`config.mk`:
```
export PLATFORM = ihp-sg13g2
export DESIGN_NAME = dmem_sched_flat
export DESIGN_NICKNAME = d
export VERILOG_FILES = /design/src/rtl/dmem_sched_if.sv /design/src/rtl/dmem_sched.sv /design/src/flat_wrapper.sv
export SDC_FILE = /design/constraint.sdc
export NUM_CORES = 1
export LEC_CHECK = 0
export BUFFER_PORTS_ARGS = -buffer_cell sg13g2_buf_2
export CAP_MARGIN = 20
export CELL_PAD_IN_SITES_DETAIL_PLACEMENT = 2
export CELL_PAD_IN_SITES_GLOBAL_PLACEMENT = 2
export CORE_MARGIN = 20
export CORE_UTILIZATION = 34
export CTS_BUF_LIST = sg13g2_buf_2 sg13g2_buf_4 sg13g2_buf_8
export DETAILED_ROUTE_END_ITERATION = 6
export GPL_TIMING_DRIVEN = 0
export PLACE_DENSITY = 0.81
export SYNTH_ARGS = -nofsm -noshare
export SYNTH_HDL_FRONTEND = slang
export SYNTH_SLANG_ARGS = --single-unit
```
`constraint.sdc`:
```
create_clock -name clk_i -period 1.6 [get_ports clk_i]
set_clock_uncertainty 0.05 [all_clocks]
set_input_delay 0.08 -clock clk_i [delete_from_list [all_inputs] [get_ports clk_i]]
set_output_delay 0.08 -clock clk_i [all_outputs]
set_load 0.005 [all_outputs]
```
`src/rtl/dmem_sched_if.sv`:
```
// Bus bundle between the data-memory scheduler and its neighbours: load FU,
// store commit path, memory port and load writeback bus.
interface dmem_sched_if #(
  parameter int TAG_W = 6
) ();
  // load request
  logic             ld_valid;
  logic             ld_ready;
  logic [31:0]      ld_addr;
  logic [2:0]       ld_func3;
  logic [TAG_W-1:0] ld_tag;
  // committed store request
  logic             st_valid;
  logic             st_ready;
  logic [31:0]      st_addr;
  logic [31:0]      st_data;
  logic [2:0]       st_func3;
  // memory port
  logic             mem_issued;
  logic [6:0]       mem_opcode;
  logic [2:0]       mem_func3;
  logic [31:0]      mem_addr;
  logic             mem_we;
  logic [31:0]      mem_wdata;
  logic             mem_valid;
  logic [31:0]      mem_data;
  // load writeback
  logic             wb_valid;
  logic [TAG_W-1:0] wb_tag;
  logic [31:0]      wb_data;

  // environment side: requesters, memory and writeback consumer
  modport master (
    output ld_valid, ld_addr, ld_func3, ld_tag,
    output st_valid, st_addr, st_data, st_func3,
    output mem_valid, mem_data,
    input  ld_ready, st_ready,
    input  mem_issued, mem_opcode, mem_func3, mem_addr, mem_we, mem_wdata,
    input  wb_valid, wb_tag, wb_data
  );

  // scheduler side
  modport slave (
    input  ld_valid, ld_addr, ld_func3, ld_tag,
    input  st_valid, st_addr, st_data, st_func3,
    input  mem_valid, mem_data,
    output ld_ready, st_ready,
    output mem_issued, mem_opcode, mem_func3, mem_addr, mem_we, mem_wdata,
    output wb_valid, wb_tag, wb_data
  );
endinterface

```
`src/rtl/dmem_sched.sv`:
```
// Single-port data-memory scheduler. Arbitrates loads vs committed stores,
// tracks loads through the fixed memory latency and returns tagged results.
module dmem_sched #(
  parameter int TAG_W      = 6,
  parameter int MEM_LAT    = 2,
  parameter int STARVE_MAX = 4
) (
  input  logic         clk_i,
  input  logic         reset_i,   // async, active low
  input  logic         flush_i,
  dmem_sched_if.slave  bus,
  output logic         busy_o
);
  localparam int SW = $clog2(STARVE_MAX + 1);
  localparam logic [6:0] OP_LOAD  = 7'b0000011;
  localparam logic [6:0] OP_STORE = 7'b0100011;

  // ld marks any load slot (even squashed) so a memory return can be matched
  typedef struct packed {
    logic             ld;
    logic             v;
    logic [TAG_W-1:0] tag;
  } ent_t;

  ent_t [MEM_LAT:0] pipe_q, pipe_d;
  ent_t             head;
  logic [SW-1:0]    starve_q, starve_d;
  logic             st_gnt, ld_gnt, same_word;

  logic             mem_issued_q, mem_we_q;
  logic [6:0]       mem_opcode_q;
  logic [2:0]       mem_func3_q;
  logic [31:0]      mem_addr_q, mem_wdata_q;
  logic             wb_valid_q;
  logic [TAG_W-1:0] wb_tag_q;
  logic [31:0]      wb_data_q;

  assign head = pipe_q[MEM_LAT];

  // grant: store wins when starved, uncontested, or hitting the load's word
  always_comb begin
    same_word = (bus.ld_addr[31:2] == bus.st_addr[31:2]);
    st_gnt    = reset_i & bus.st_valid &
                (flush_i | (starve_q == SW'(STARVE_MAX)) | !bus.ld_valid | same_word);
    ld_gnt    = reset_i & bus.ld_valid & !flush_i & !st_gnt;
    starve_d  = starve_q;
    if (!bus.st_valid || st_gnt)
      starve_d = '0;
    else if (ld_gnt && starve_q != SW'(STARVE_MAX))
      starve_d = starve_q + SW'(1);
  end

  assign bus.ld_ready = ld_gnt;
  assign bus.st_ready = st_gnt;

  // in-flight shift: new slot at [0], head at [MEM_LAT]; flush squashes all
  always_comb begin
    pipe_d        = '0;
    pipe_d[0].ld  = ld_gnt;
    pipe_d[0].v   = ld_gnt;
    pipe_d[0].tag = ld_gnt ? bus.ld_tag : '0;
    for (int i = 1; i <= MEM_LAT; i++) pipe_d[i] = pipe_q[i-1];
    if (flush_i)
      for (int i = 0; i <= MEM_LAT; i++) pipe_d[i].v = 1'b0;
  end

  // busy while any live load remains in flight
  always_comb begin
    busy_o = 1'b0;
    for (int i = 0; i <= MEM_LAT; i++) busy_o = busy_o | pipe_q[i].v;
  end

  // state registers: starve counter and in-flight pipe
  always_ff @(posedge clk_i or negedge reset_i) begin
    if (!reset_i) begin
      starve_q <= '0;
      pipe_q   <= '0;
    end else begin
      starve_q <= starve_d;
      pipe_q   <= pipe_d;
    end
  end

  // registered memory request, one-cycle strobe after grant
  always_ff @(posedge clk_i or negedge reset_i) begin
    if (!reset_i) begin
      mem_issued_q <= 1'b0;
      mem_we_q     <= 1'b0;
      mem_opcode_q <= '0;
      mem_func3_q  <= '0;
      mem_addr_q   <= '0;
      mem_wdata_q  <= '0;
    end else begin
      mem_issued_q <= st_gnt | ld_gnt;
      mem_we_q     <= st_gnt;
      mem_opcode_q <= st_gnt ? OP_STORE : (ld_gnt ? OP_LOAD : 7'd0);
      mem_func3_q  <= st_gnt ? bus.st_func3 : (ld_gnt ? bus.ld_func3 : 3'd0);
      mem_addr_q   <= st_gnt ? bus.st_addr : (ld_gnt ? bus.ld_addr : 32'd0);
      mem_wdata_q  <= st_gnt ? bus.st_data : 32'd0;
    end
  end

  // writeback one cycle after the memory return, only for live head slots
  always_ff @(posedge clk_i or negedge reset_i) begin
    if (!reset_i) begin
      wb_valid_q <= 1'b0;
      wb_tag_q   <= '0;
      wb_data_q  <= '0;
    end else begin
      wb_valid_q <= bus.mem_valid & head.v & !flush_i;
      if (bus.mem_valid) begin
        wb_tag_q  <= head.tag;
        wb_data_q <= bus.mem_data;
      end
    end
  end

  assign bus.mem_issued = mem_issued_q;
  assign bus.mem_we     = mem_we_q;
  assign bus.mem_opcode = mem_opcode_q;
  assign bus.mem_func3  = mem_func3_q;
  assign bus.mem_addr   = mem_addr_q;
  assign bus.mem_wdata  = mem_wdata_q;
  assign bus.wb_valid   = wb_valid_q;
  assign bus.wb_tag     = wb_tag_q;
  assign bus.wb_data    = wb_data_q;

  // a memory return must land on a load slot, live or squashed
  a_ret_on_load: assert property (@(posedge clk_i) disable iff (!reset_i)
                                  bus.mem_valid |-> head.ld);
endmodule
```
`src/flat_wrapper.sv`:
```
// flat-port wrapper written by rule: the top's interface ports become plain ports
module dmem_sched_flat 
#(
  parameter int TAG_W      = 6,
  parameter int MEM_LAT    = 2,
  parameter int STARVE_MAX = 4
)
  (clk_i, reset_i, flush_i, busy_o, bus_ld_valid, bus_ld_addr, bus_ld_func3, bus_ld_tag, bus_st_valid, bus_st_addr, bus_st_data, bus_st_func3, bus_mem_valid, bus_mem_data, bus_ld_ready, bus_st_ready, bus_mem_issued, bus_mem_opcode, bus_mem_func3, bus_mem_addr, bus_mem_we, bus_mem_wdata, bus_wb_valid, bus_wb_tag, bus_wb_data);
  dmem_sched_if #(.TAG_W(TAG_W)) bus_i ();
  input  logic clk_i;
  input  logic reset_i;
  input  logic flush_i;
  output logic busy_o;
  input wire logic [$bits(bus_i.ld_valid)-1:0] bus_ld_valid;
  input wire logic [$bits(bus_i.ld_addr)-1:0] bus_ld_addr;
  input wire logic [$bits(bus_i.ld_func3)-1:0] bus_ld_func3;
  input wire logic [$bits(bus_i.ld_tag)-1:0] bus_ld_tag;
  input wire logic [$bits(bus_i.st_valid)-1:0] bus_st_valid;
  input wire logic [$bits(bus_i.st_addr)-1:0] bus_st_addr;
  input wire logic [$bits(bus_i.st_data)-1:0] bus_st_data;
  input wire logic [$bits(bus_i.st_func3)-1:0] bus_st_func3;
  input wire logic [$bits(bus_i.mem_valid)-1:0] bus_mem_valid;
  input wire logic [$bits(bus_i.mem_data)-1:0] bus_mem_data;
  output wire logic [$bits(bus_i.ld_ready)-1:0] bus_ld_ready;
  output wire logic [$bits(bus_i.st_ready)-1:0] bus_st_ready;
  output wire logic [$bits(bus_i.mem_issued)-1:0] bus_mem_issued;
  output wire logic [$bits(bus_i.mem_opcode)-1:0] bus_mem_opcode;
  output wire logic [$bits(bus_i.mem_func3)-1:0] bus_mem_func3;
  output wire logic [$bits(bus_i.mem_addr)-1:0] bus_mem_addr;
  output wire logic [$bits(bus_i.mem_we)-1:0] bus_mem_we;
  output wire logic [$bits(bus_i.mem_wdata)-1:0] bus_mem_wdata;
  output wire logic [$bits(bus_i.wb_valid)-1:0] bus_wb_valid;
  output wire logic [$bits(bus_i.wb_tag)-1:0] bus_wb_tag;
  output wire logic [$bits(bus_i.wb_data)-1:0] bus_wb_data;
  assign bus_i.ld_valid = bus_ld_valid;
  assign bus_i.ld_addr = bus_ld_addr;
  assign bus_i.ld_func3 = bus_ld_func3;
  assign bus_i.ld_tag = bus_ld_tag;
  assign bus_i.st_valid = bus_st_valid;
  assign bus_i.st_addr = bus_st_addr;
  assign bus_i.st_data = bus_st_data;
  assign bus_i.st_func3 = bus_st_func3;
  assign bus_i.mem_valid = bus_mem_valid;
  assign bus_i.mem_data = bus_mem_data;
  assign bus_ld_ready = bus_i.ld_ready;
  assign bus_st_ready = bus_i.st_ready;
  assign bus_mem_issued = bus_i.mem_issued;
  assign bus_mem_opcode = bus_i.mem_opcode;
  assign bus_mem_func3 = bus_i.mem_func3;
  assign bus_mem_addr = bus_i.mem_addr;
  assign bus_mem_we = bus_i.mem_we;
  assign bus_mem_wdata = bus_i.mem_wdata;
  assign bus_wb_valid = bus_i.wb_valid;
  assign bus_wb_tag = bus_i.wb_tag;
  assign bus_wb_data = bus_i.wb_data;
  dmem_sched #(.TAG_W(TAG_W), .MEM_LAT(MEM_LAT), .STARVE_MAX(STARVE_MAX)) u_core (.clk_i(clk_i), .reset_i(reset_i), .flush_i(flush_i), .bus(bus_i), .busy_o(busy_o));
endmodule
```
---- After elaboration in Yosys (flattened, before gate mapping) ----
Cells that the tools add are included.
storage, ports and cells
  word-level logic and storage cells ...... 53
  register bits ........................... 139
  output and inout port bits .............. 118
cells by class
  add/sub/neg operators ................... 1
  reductions and logical operators ........ 7
  eq/ne operators ......................... 3
  bitwise gates (word level) .............. 13
  muxes and demuxes ....................... 13
operator list
  cell                                         number
  2-to-1 mux 32 bit                            3
  == test 30 bit                               1
  2-to-1 mux 3 bit                             4
  AND 1 bit                                    7
  2-to-1 mux 7 bit                             1
  2-to-1 mux 6 bit                             1
  OR 1 bit                                     6
  zero test 1 bit                              4
  adder 3 x 1 -> 3 bit, second input constant  1
  == test 3 bit, second input constant         1
  2-to-1 mux 1 bit                             3
  != test 3 bit, second input constant         1
  2-to-1 mux 2 bit                             1
  nonzero test 2 bit                           1
  logical AND 1 bit                            1
  logical OR 1 bit                             1

---- Logic depth before layout (Yosys ltp) ----
  depth after elaboration ................. 10
  depth in mapped cells ................... 8
  gate-level depth less buffers ........... 5

---- Worst setup path after synthesis ----
No wires, ideal clock.
  path kind ............................... in2reg
  start point ............................. in bus_st_addr[26]
  end point ............................... reg u_core.mem_wdata_q[1] (netlist: u_core.bus.mem_wdata[1])
  cell stages on the path ................. 8
  setup time .............................. 0.118 ns
  slack ................................... 0.486 ns
  arrival time ............................ 0.946 ns
  path through ............................ xnor2_1 -> nand4_1 -> nor4_2 -> buf_4 -> a21o_2 -> buf_8 -> buf_8 -> and3_1
on the way
  word-level cells in the longest chain between the ends .. 4
RTL lines
  element               RTL line            text
  start, declared       flat_wrapper.sv:19  input wire logic [$bits(bus_i.st_addr)-1:0] bus_st_addr;
  == test 30 bit        dmem_sched.sv:42    same_word = (bus.ld_addr[31:2] == bus.st_addr[31:2]);
  OR 1 bit              dmem_sched.sv:44    (flush_i | (starve_q == SW'(STARVE_MAX)) | !bus.ld_valid | same_word);
  AND 1 bit             dmem_sched.sv:43    st_gnt = reset_i & bus.st_valid &
  2-to-1 mux 32 bit     dmem_sched.sv:99    mem_wdata_q <= st_gnt ? bus.st_data : 32'd0;
  end signal, assigned  dmem_sched.sv:99
  end, declared         dmem_sched.sv:33    logic [31:0] mem_addr_q, mem_wdata_q;
Every way passes these cells.
A chain may end at the register's enable or synchronous reset.

---- Worst setup path in the final report ----
  start point ............................. in bus_ld_addr[9]
  end point ............................... reg u_core.mem_wdata_q[28] (netlist: u_core.bus.mem_wdata[28])
on the way
  word-level cells in the longest chain between the ends .. 4
RTL lines
  element            RTL line            text
  start, declared    flat_wrapper.sv:15  input wire logic [$bits(bus_i.ld_addr)-1:0] bus_ld_addr;
  == test 30 bit     dmem_sched.sv:42
  OR 1 bit           dmem_sched.sv:44
  AND 1 bit          dmem_sched.sv:43
  2-to-1 mux 32 bit  dmem_sched.sv:99
Every way passes these cells.

==> results.cfg <==
[floorplan]
core_area_um2 = 33620
die_area_um2 = 50850
die_w_um = 225.5
rows = 48
tap_cells = 0
boundaryPins = 264
start_util_pct = 34.80
die_h_um = 225.5

[sta]
postLayoutSetupSlackWorst_ns = -0.06002
min_period_over_period_pct = 103.8
post-route-min-period_ns = 1.660
fmax_mhz = 602.4
slew_headroom_pct = 85.95
final_hold_viol_count = 0
drv_fanout = 1
worst-slew-pin-transition_ns = 0.3522
drv_slew = 0
setup_viol = 10
fin_hold_ws_ns = -0.0000007494

[setup_path]
crit_arrival_ns = 1.78
reg2reg_depth = 9
worstSetupStartpoint = bus_ld_addr[9]
regToRegStartpoint = u_core.starve_q[0]
worstSetupEndpointType = register
r2r-end = u_core.bus.mem_wdata[28]
start_kind = input pin
critPathRequiredTime_ns = 1.72
ff2ff_setup_slack_ns = 0.02
critical_path_class = in2reg
crit_fanout = 8

[clock_network]
clockBufferDepth = 3
insertion_delay_ns = 0.31
cts_num_sinks = 132
cts_buffers = 49
root_buffer = buf_8
cts_tree = built
htreeDepth = 5
cts.clk_slew.worst_paths_ns = 0.03

[logic_synthesis]
synth_seq_cells = 132
syn_area_per_cell_um2 = 19.43
yosys_warnings = 1
synth_cell_types = 25
synth_area_um2 = 11700
ys_seq_area_share_pct = 55.27
netlist_instances = 602

[run_status]
status = complete, but fails checks
violations = hold timing, fanout limit, setup timing

[placed_design]
place_congestion = 0.5991
dpl.hpwl_mm = 31.60
numPortBuffers = 257
place_area_um2 = 14650

[run]
maxCapViolCount = 0

[power]
power_w = 0.009376
comb_power_share_pct = 11.1
p_int_w = 0.007423
p_switching_w = 0.001952
peakVddDrop_mv = 9.846
p_per_area_nw_per_um2 = 521.1
netSwitchingFraction_pct = 20.82
leakage_nw = 1111
p_clk_share_pct = 38.5
sequentialPowerShare_pct = 50.4

[min_path]
worstHoldPathType = in2reg
hp-start = bus_ld_addr[6]
worstHoldPathCells = 3
hold_end = u_core.bus.mem_addr[6]

[routing]
viasPerCell = 6.783
wl_per_cell_um = 49.31
post-route-drc-count = 0
drt_iter0_markers = 563
drtPass1Iterations = 4
vias = 7638
wirelength_mm = 55.53
drtAntennaViolNets = 0

[finish]
layout_common_cells = buf_2, buf_1, dfrbpq_1, dlygate4sd3_1, nand4_1
finalNetCount = 1270
final_common_cell = buf_2
fillCellCount = 2020
final_core_util_pct = 53.52
antenna_cells = 0
stdcell_area_um2 = 17990
drive_above_1_share_pct = 30.64
syn_to_final_growth_pct = 53.80

[grt]
grtUsageTotal_pct = 12.98
grt_max_degree = 17
grt_pass1_vias = 7622
grt_pass1_wl_mm = 71.07
gr-total-overflow = 0
antenna_found_initial = 0
## cell usage after synthesis (all sizes together)
cell type  instances  area share (%)
nand2b             2            0.16
buf               72             5.5
and2               3            0.23
a21o              38             4.1
tielo              1           0.062
a22oi              1           0.093
nor4               2            0.37
mux2              38             5.9
or3                1            0.11
nor2               2            0.12
nor3               1           0.078
nand3             77             6.0
inv                5            0.23
nand2             34             2.1
nand4             84             7.8
nor2b              4            0.31
dfrbpq           132              55
a21oi              8            0.62
o21ai              4            0.31
xnor2             30             3.7
and3              63             6.8
## flip-flops by register name, summed over array words and instances, names as in the netlist
name	cells
u_core.bus.wb_data	32
u_core.bus.mem_opcode	2
u_core.starve_q	3
u_core.bus.mem_addr	32
u_core.head	7
u_core.pipe_q	2
u_core.bus.wb_valid	1
u_core.bus.wb_tag	6
u_core.pipe_d	12
u_core.bus.mem_func3	3
u_core.bus.mem_wdata	32
## cell families after synthesis
group,after synthesis,share of synthesized area (%)
and+or+nand+nor,273,24.12
xor gates and xnor gates,30,3.722
DFF,132,55.27
AOI/OAI and AO/OA,51,5.164
other,1,0.06203
muxes,38,5.893
buffers and inverters,77,5.769
## cell type report
| class | count | area, um2 | area share (%) |
|---|---|---|---|
| Tie cell | 4 | 29.03 | 0.1613 |
| Buffer | 71 | 640.5 | 3.560 |
| Sequential cell | 132 | 6470 | 35.96 |
| Clock inverter | 4 | 21.77 | 0.1210 |
| Multi-Input combinational cell | 392 | 4560 | 25.34 |
| Clock buffer | 49 | 1156 | 6.423 |
| Inverter | 5 | 27.22 | 0.1513 |
| Timing Repair Buffer | 469 | 5089 | 28.28 |
## metrics by stage
| stage | cells | worst slack [ns] | setup TNS (ns) | hold WS [ns] |
|---|---|---|---|---|
| after detailed placement | 944 | -0.4485 | -24.14 | 0.1353 |
| after CTS | 1110 | 0.002790 | 0 | 0.0003989 |
| after global placement | 862 | -1.142 | -137.42 | 0.1336 |
| after global routing | 1126 | -0.08537 | -0.3364 | 0.004066 |
| final | 1126 | -0.06002 | -0.2210 | -0.0000007494 |
| after floorplan | 605 | 0.4858 | 0 | 0.08278 |
## power groups by stage
| stage | Sequential, W | Combinational [W] | Clock (W) |
|---|---|---|---|
| after floorplan | 0.00473 | 0.000265 | 0 |
| after global placement | 0.00474 | 0.000692 | 0 |
| after detailed placement | 0.00473 | 0.000748 | 0 |
| after CTS | 0.00470 | 0.000950 | 0.00344 |
| after global routing | 0.00473 | 0.00110 | 0.00374 |
| final | 0.00472 | 0.00104 | 0.00361 |
## worst max-delay path by stage
| stage | endpoint |
|---|---|
| 2_1_floorplan | u_core.bus.mem_wdata[1] |
| 3_3_place_gp | u_core.bus.mem_addr[23] |
| 3_5_place_dp | u_core.bus.mem_addr[23] |
| 4_1_cts | bus_ld_ready |
| 5_1_grt | u_core.bus.mem_wdata[29] |
| 6_report | u_core.bus.mem_wdata[28] |
## timing repair
| action | CTS | global route |
|---|---|---|
| hold buffers | 113 | 0 |
| endpoints found under the hold margin | 106 | 0 |
| setup endpoints to repair | 35 | 2 |
| setup buffers | 2 | 16 |
| pin swaps | 9 | 10 |
| resized for setup | 17 | 13 |
## routing by layer
layer / GRT usage, % / wire, um / up-vias
Metal5: 0 / 0 / -
Metal4: 0.7402 / 3536 / 0
Metal2: 34.99 / 30130 / 3993
Metal1: - / - / 3332
Metal3: 18.19 / 21860 / 313
## critical path, cell delays in order
cell and delay (ns):
buf_2 0.08, xnor2_1 0.10, nand4_1 0.25, nor4_2 0.19
buf_4 0.14, buf_16 0.07, a21o_2 0.11, buf_8 0.08
buf_1 0.15, buf_8 0.12, buf_1 0.18, and3_1 0.23
Note: power is estimated with default switching activity, not from simulation.
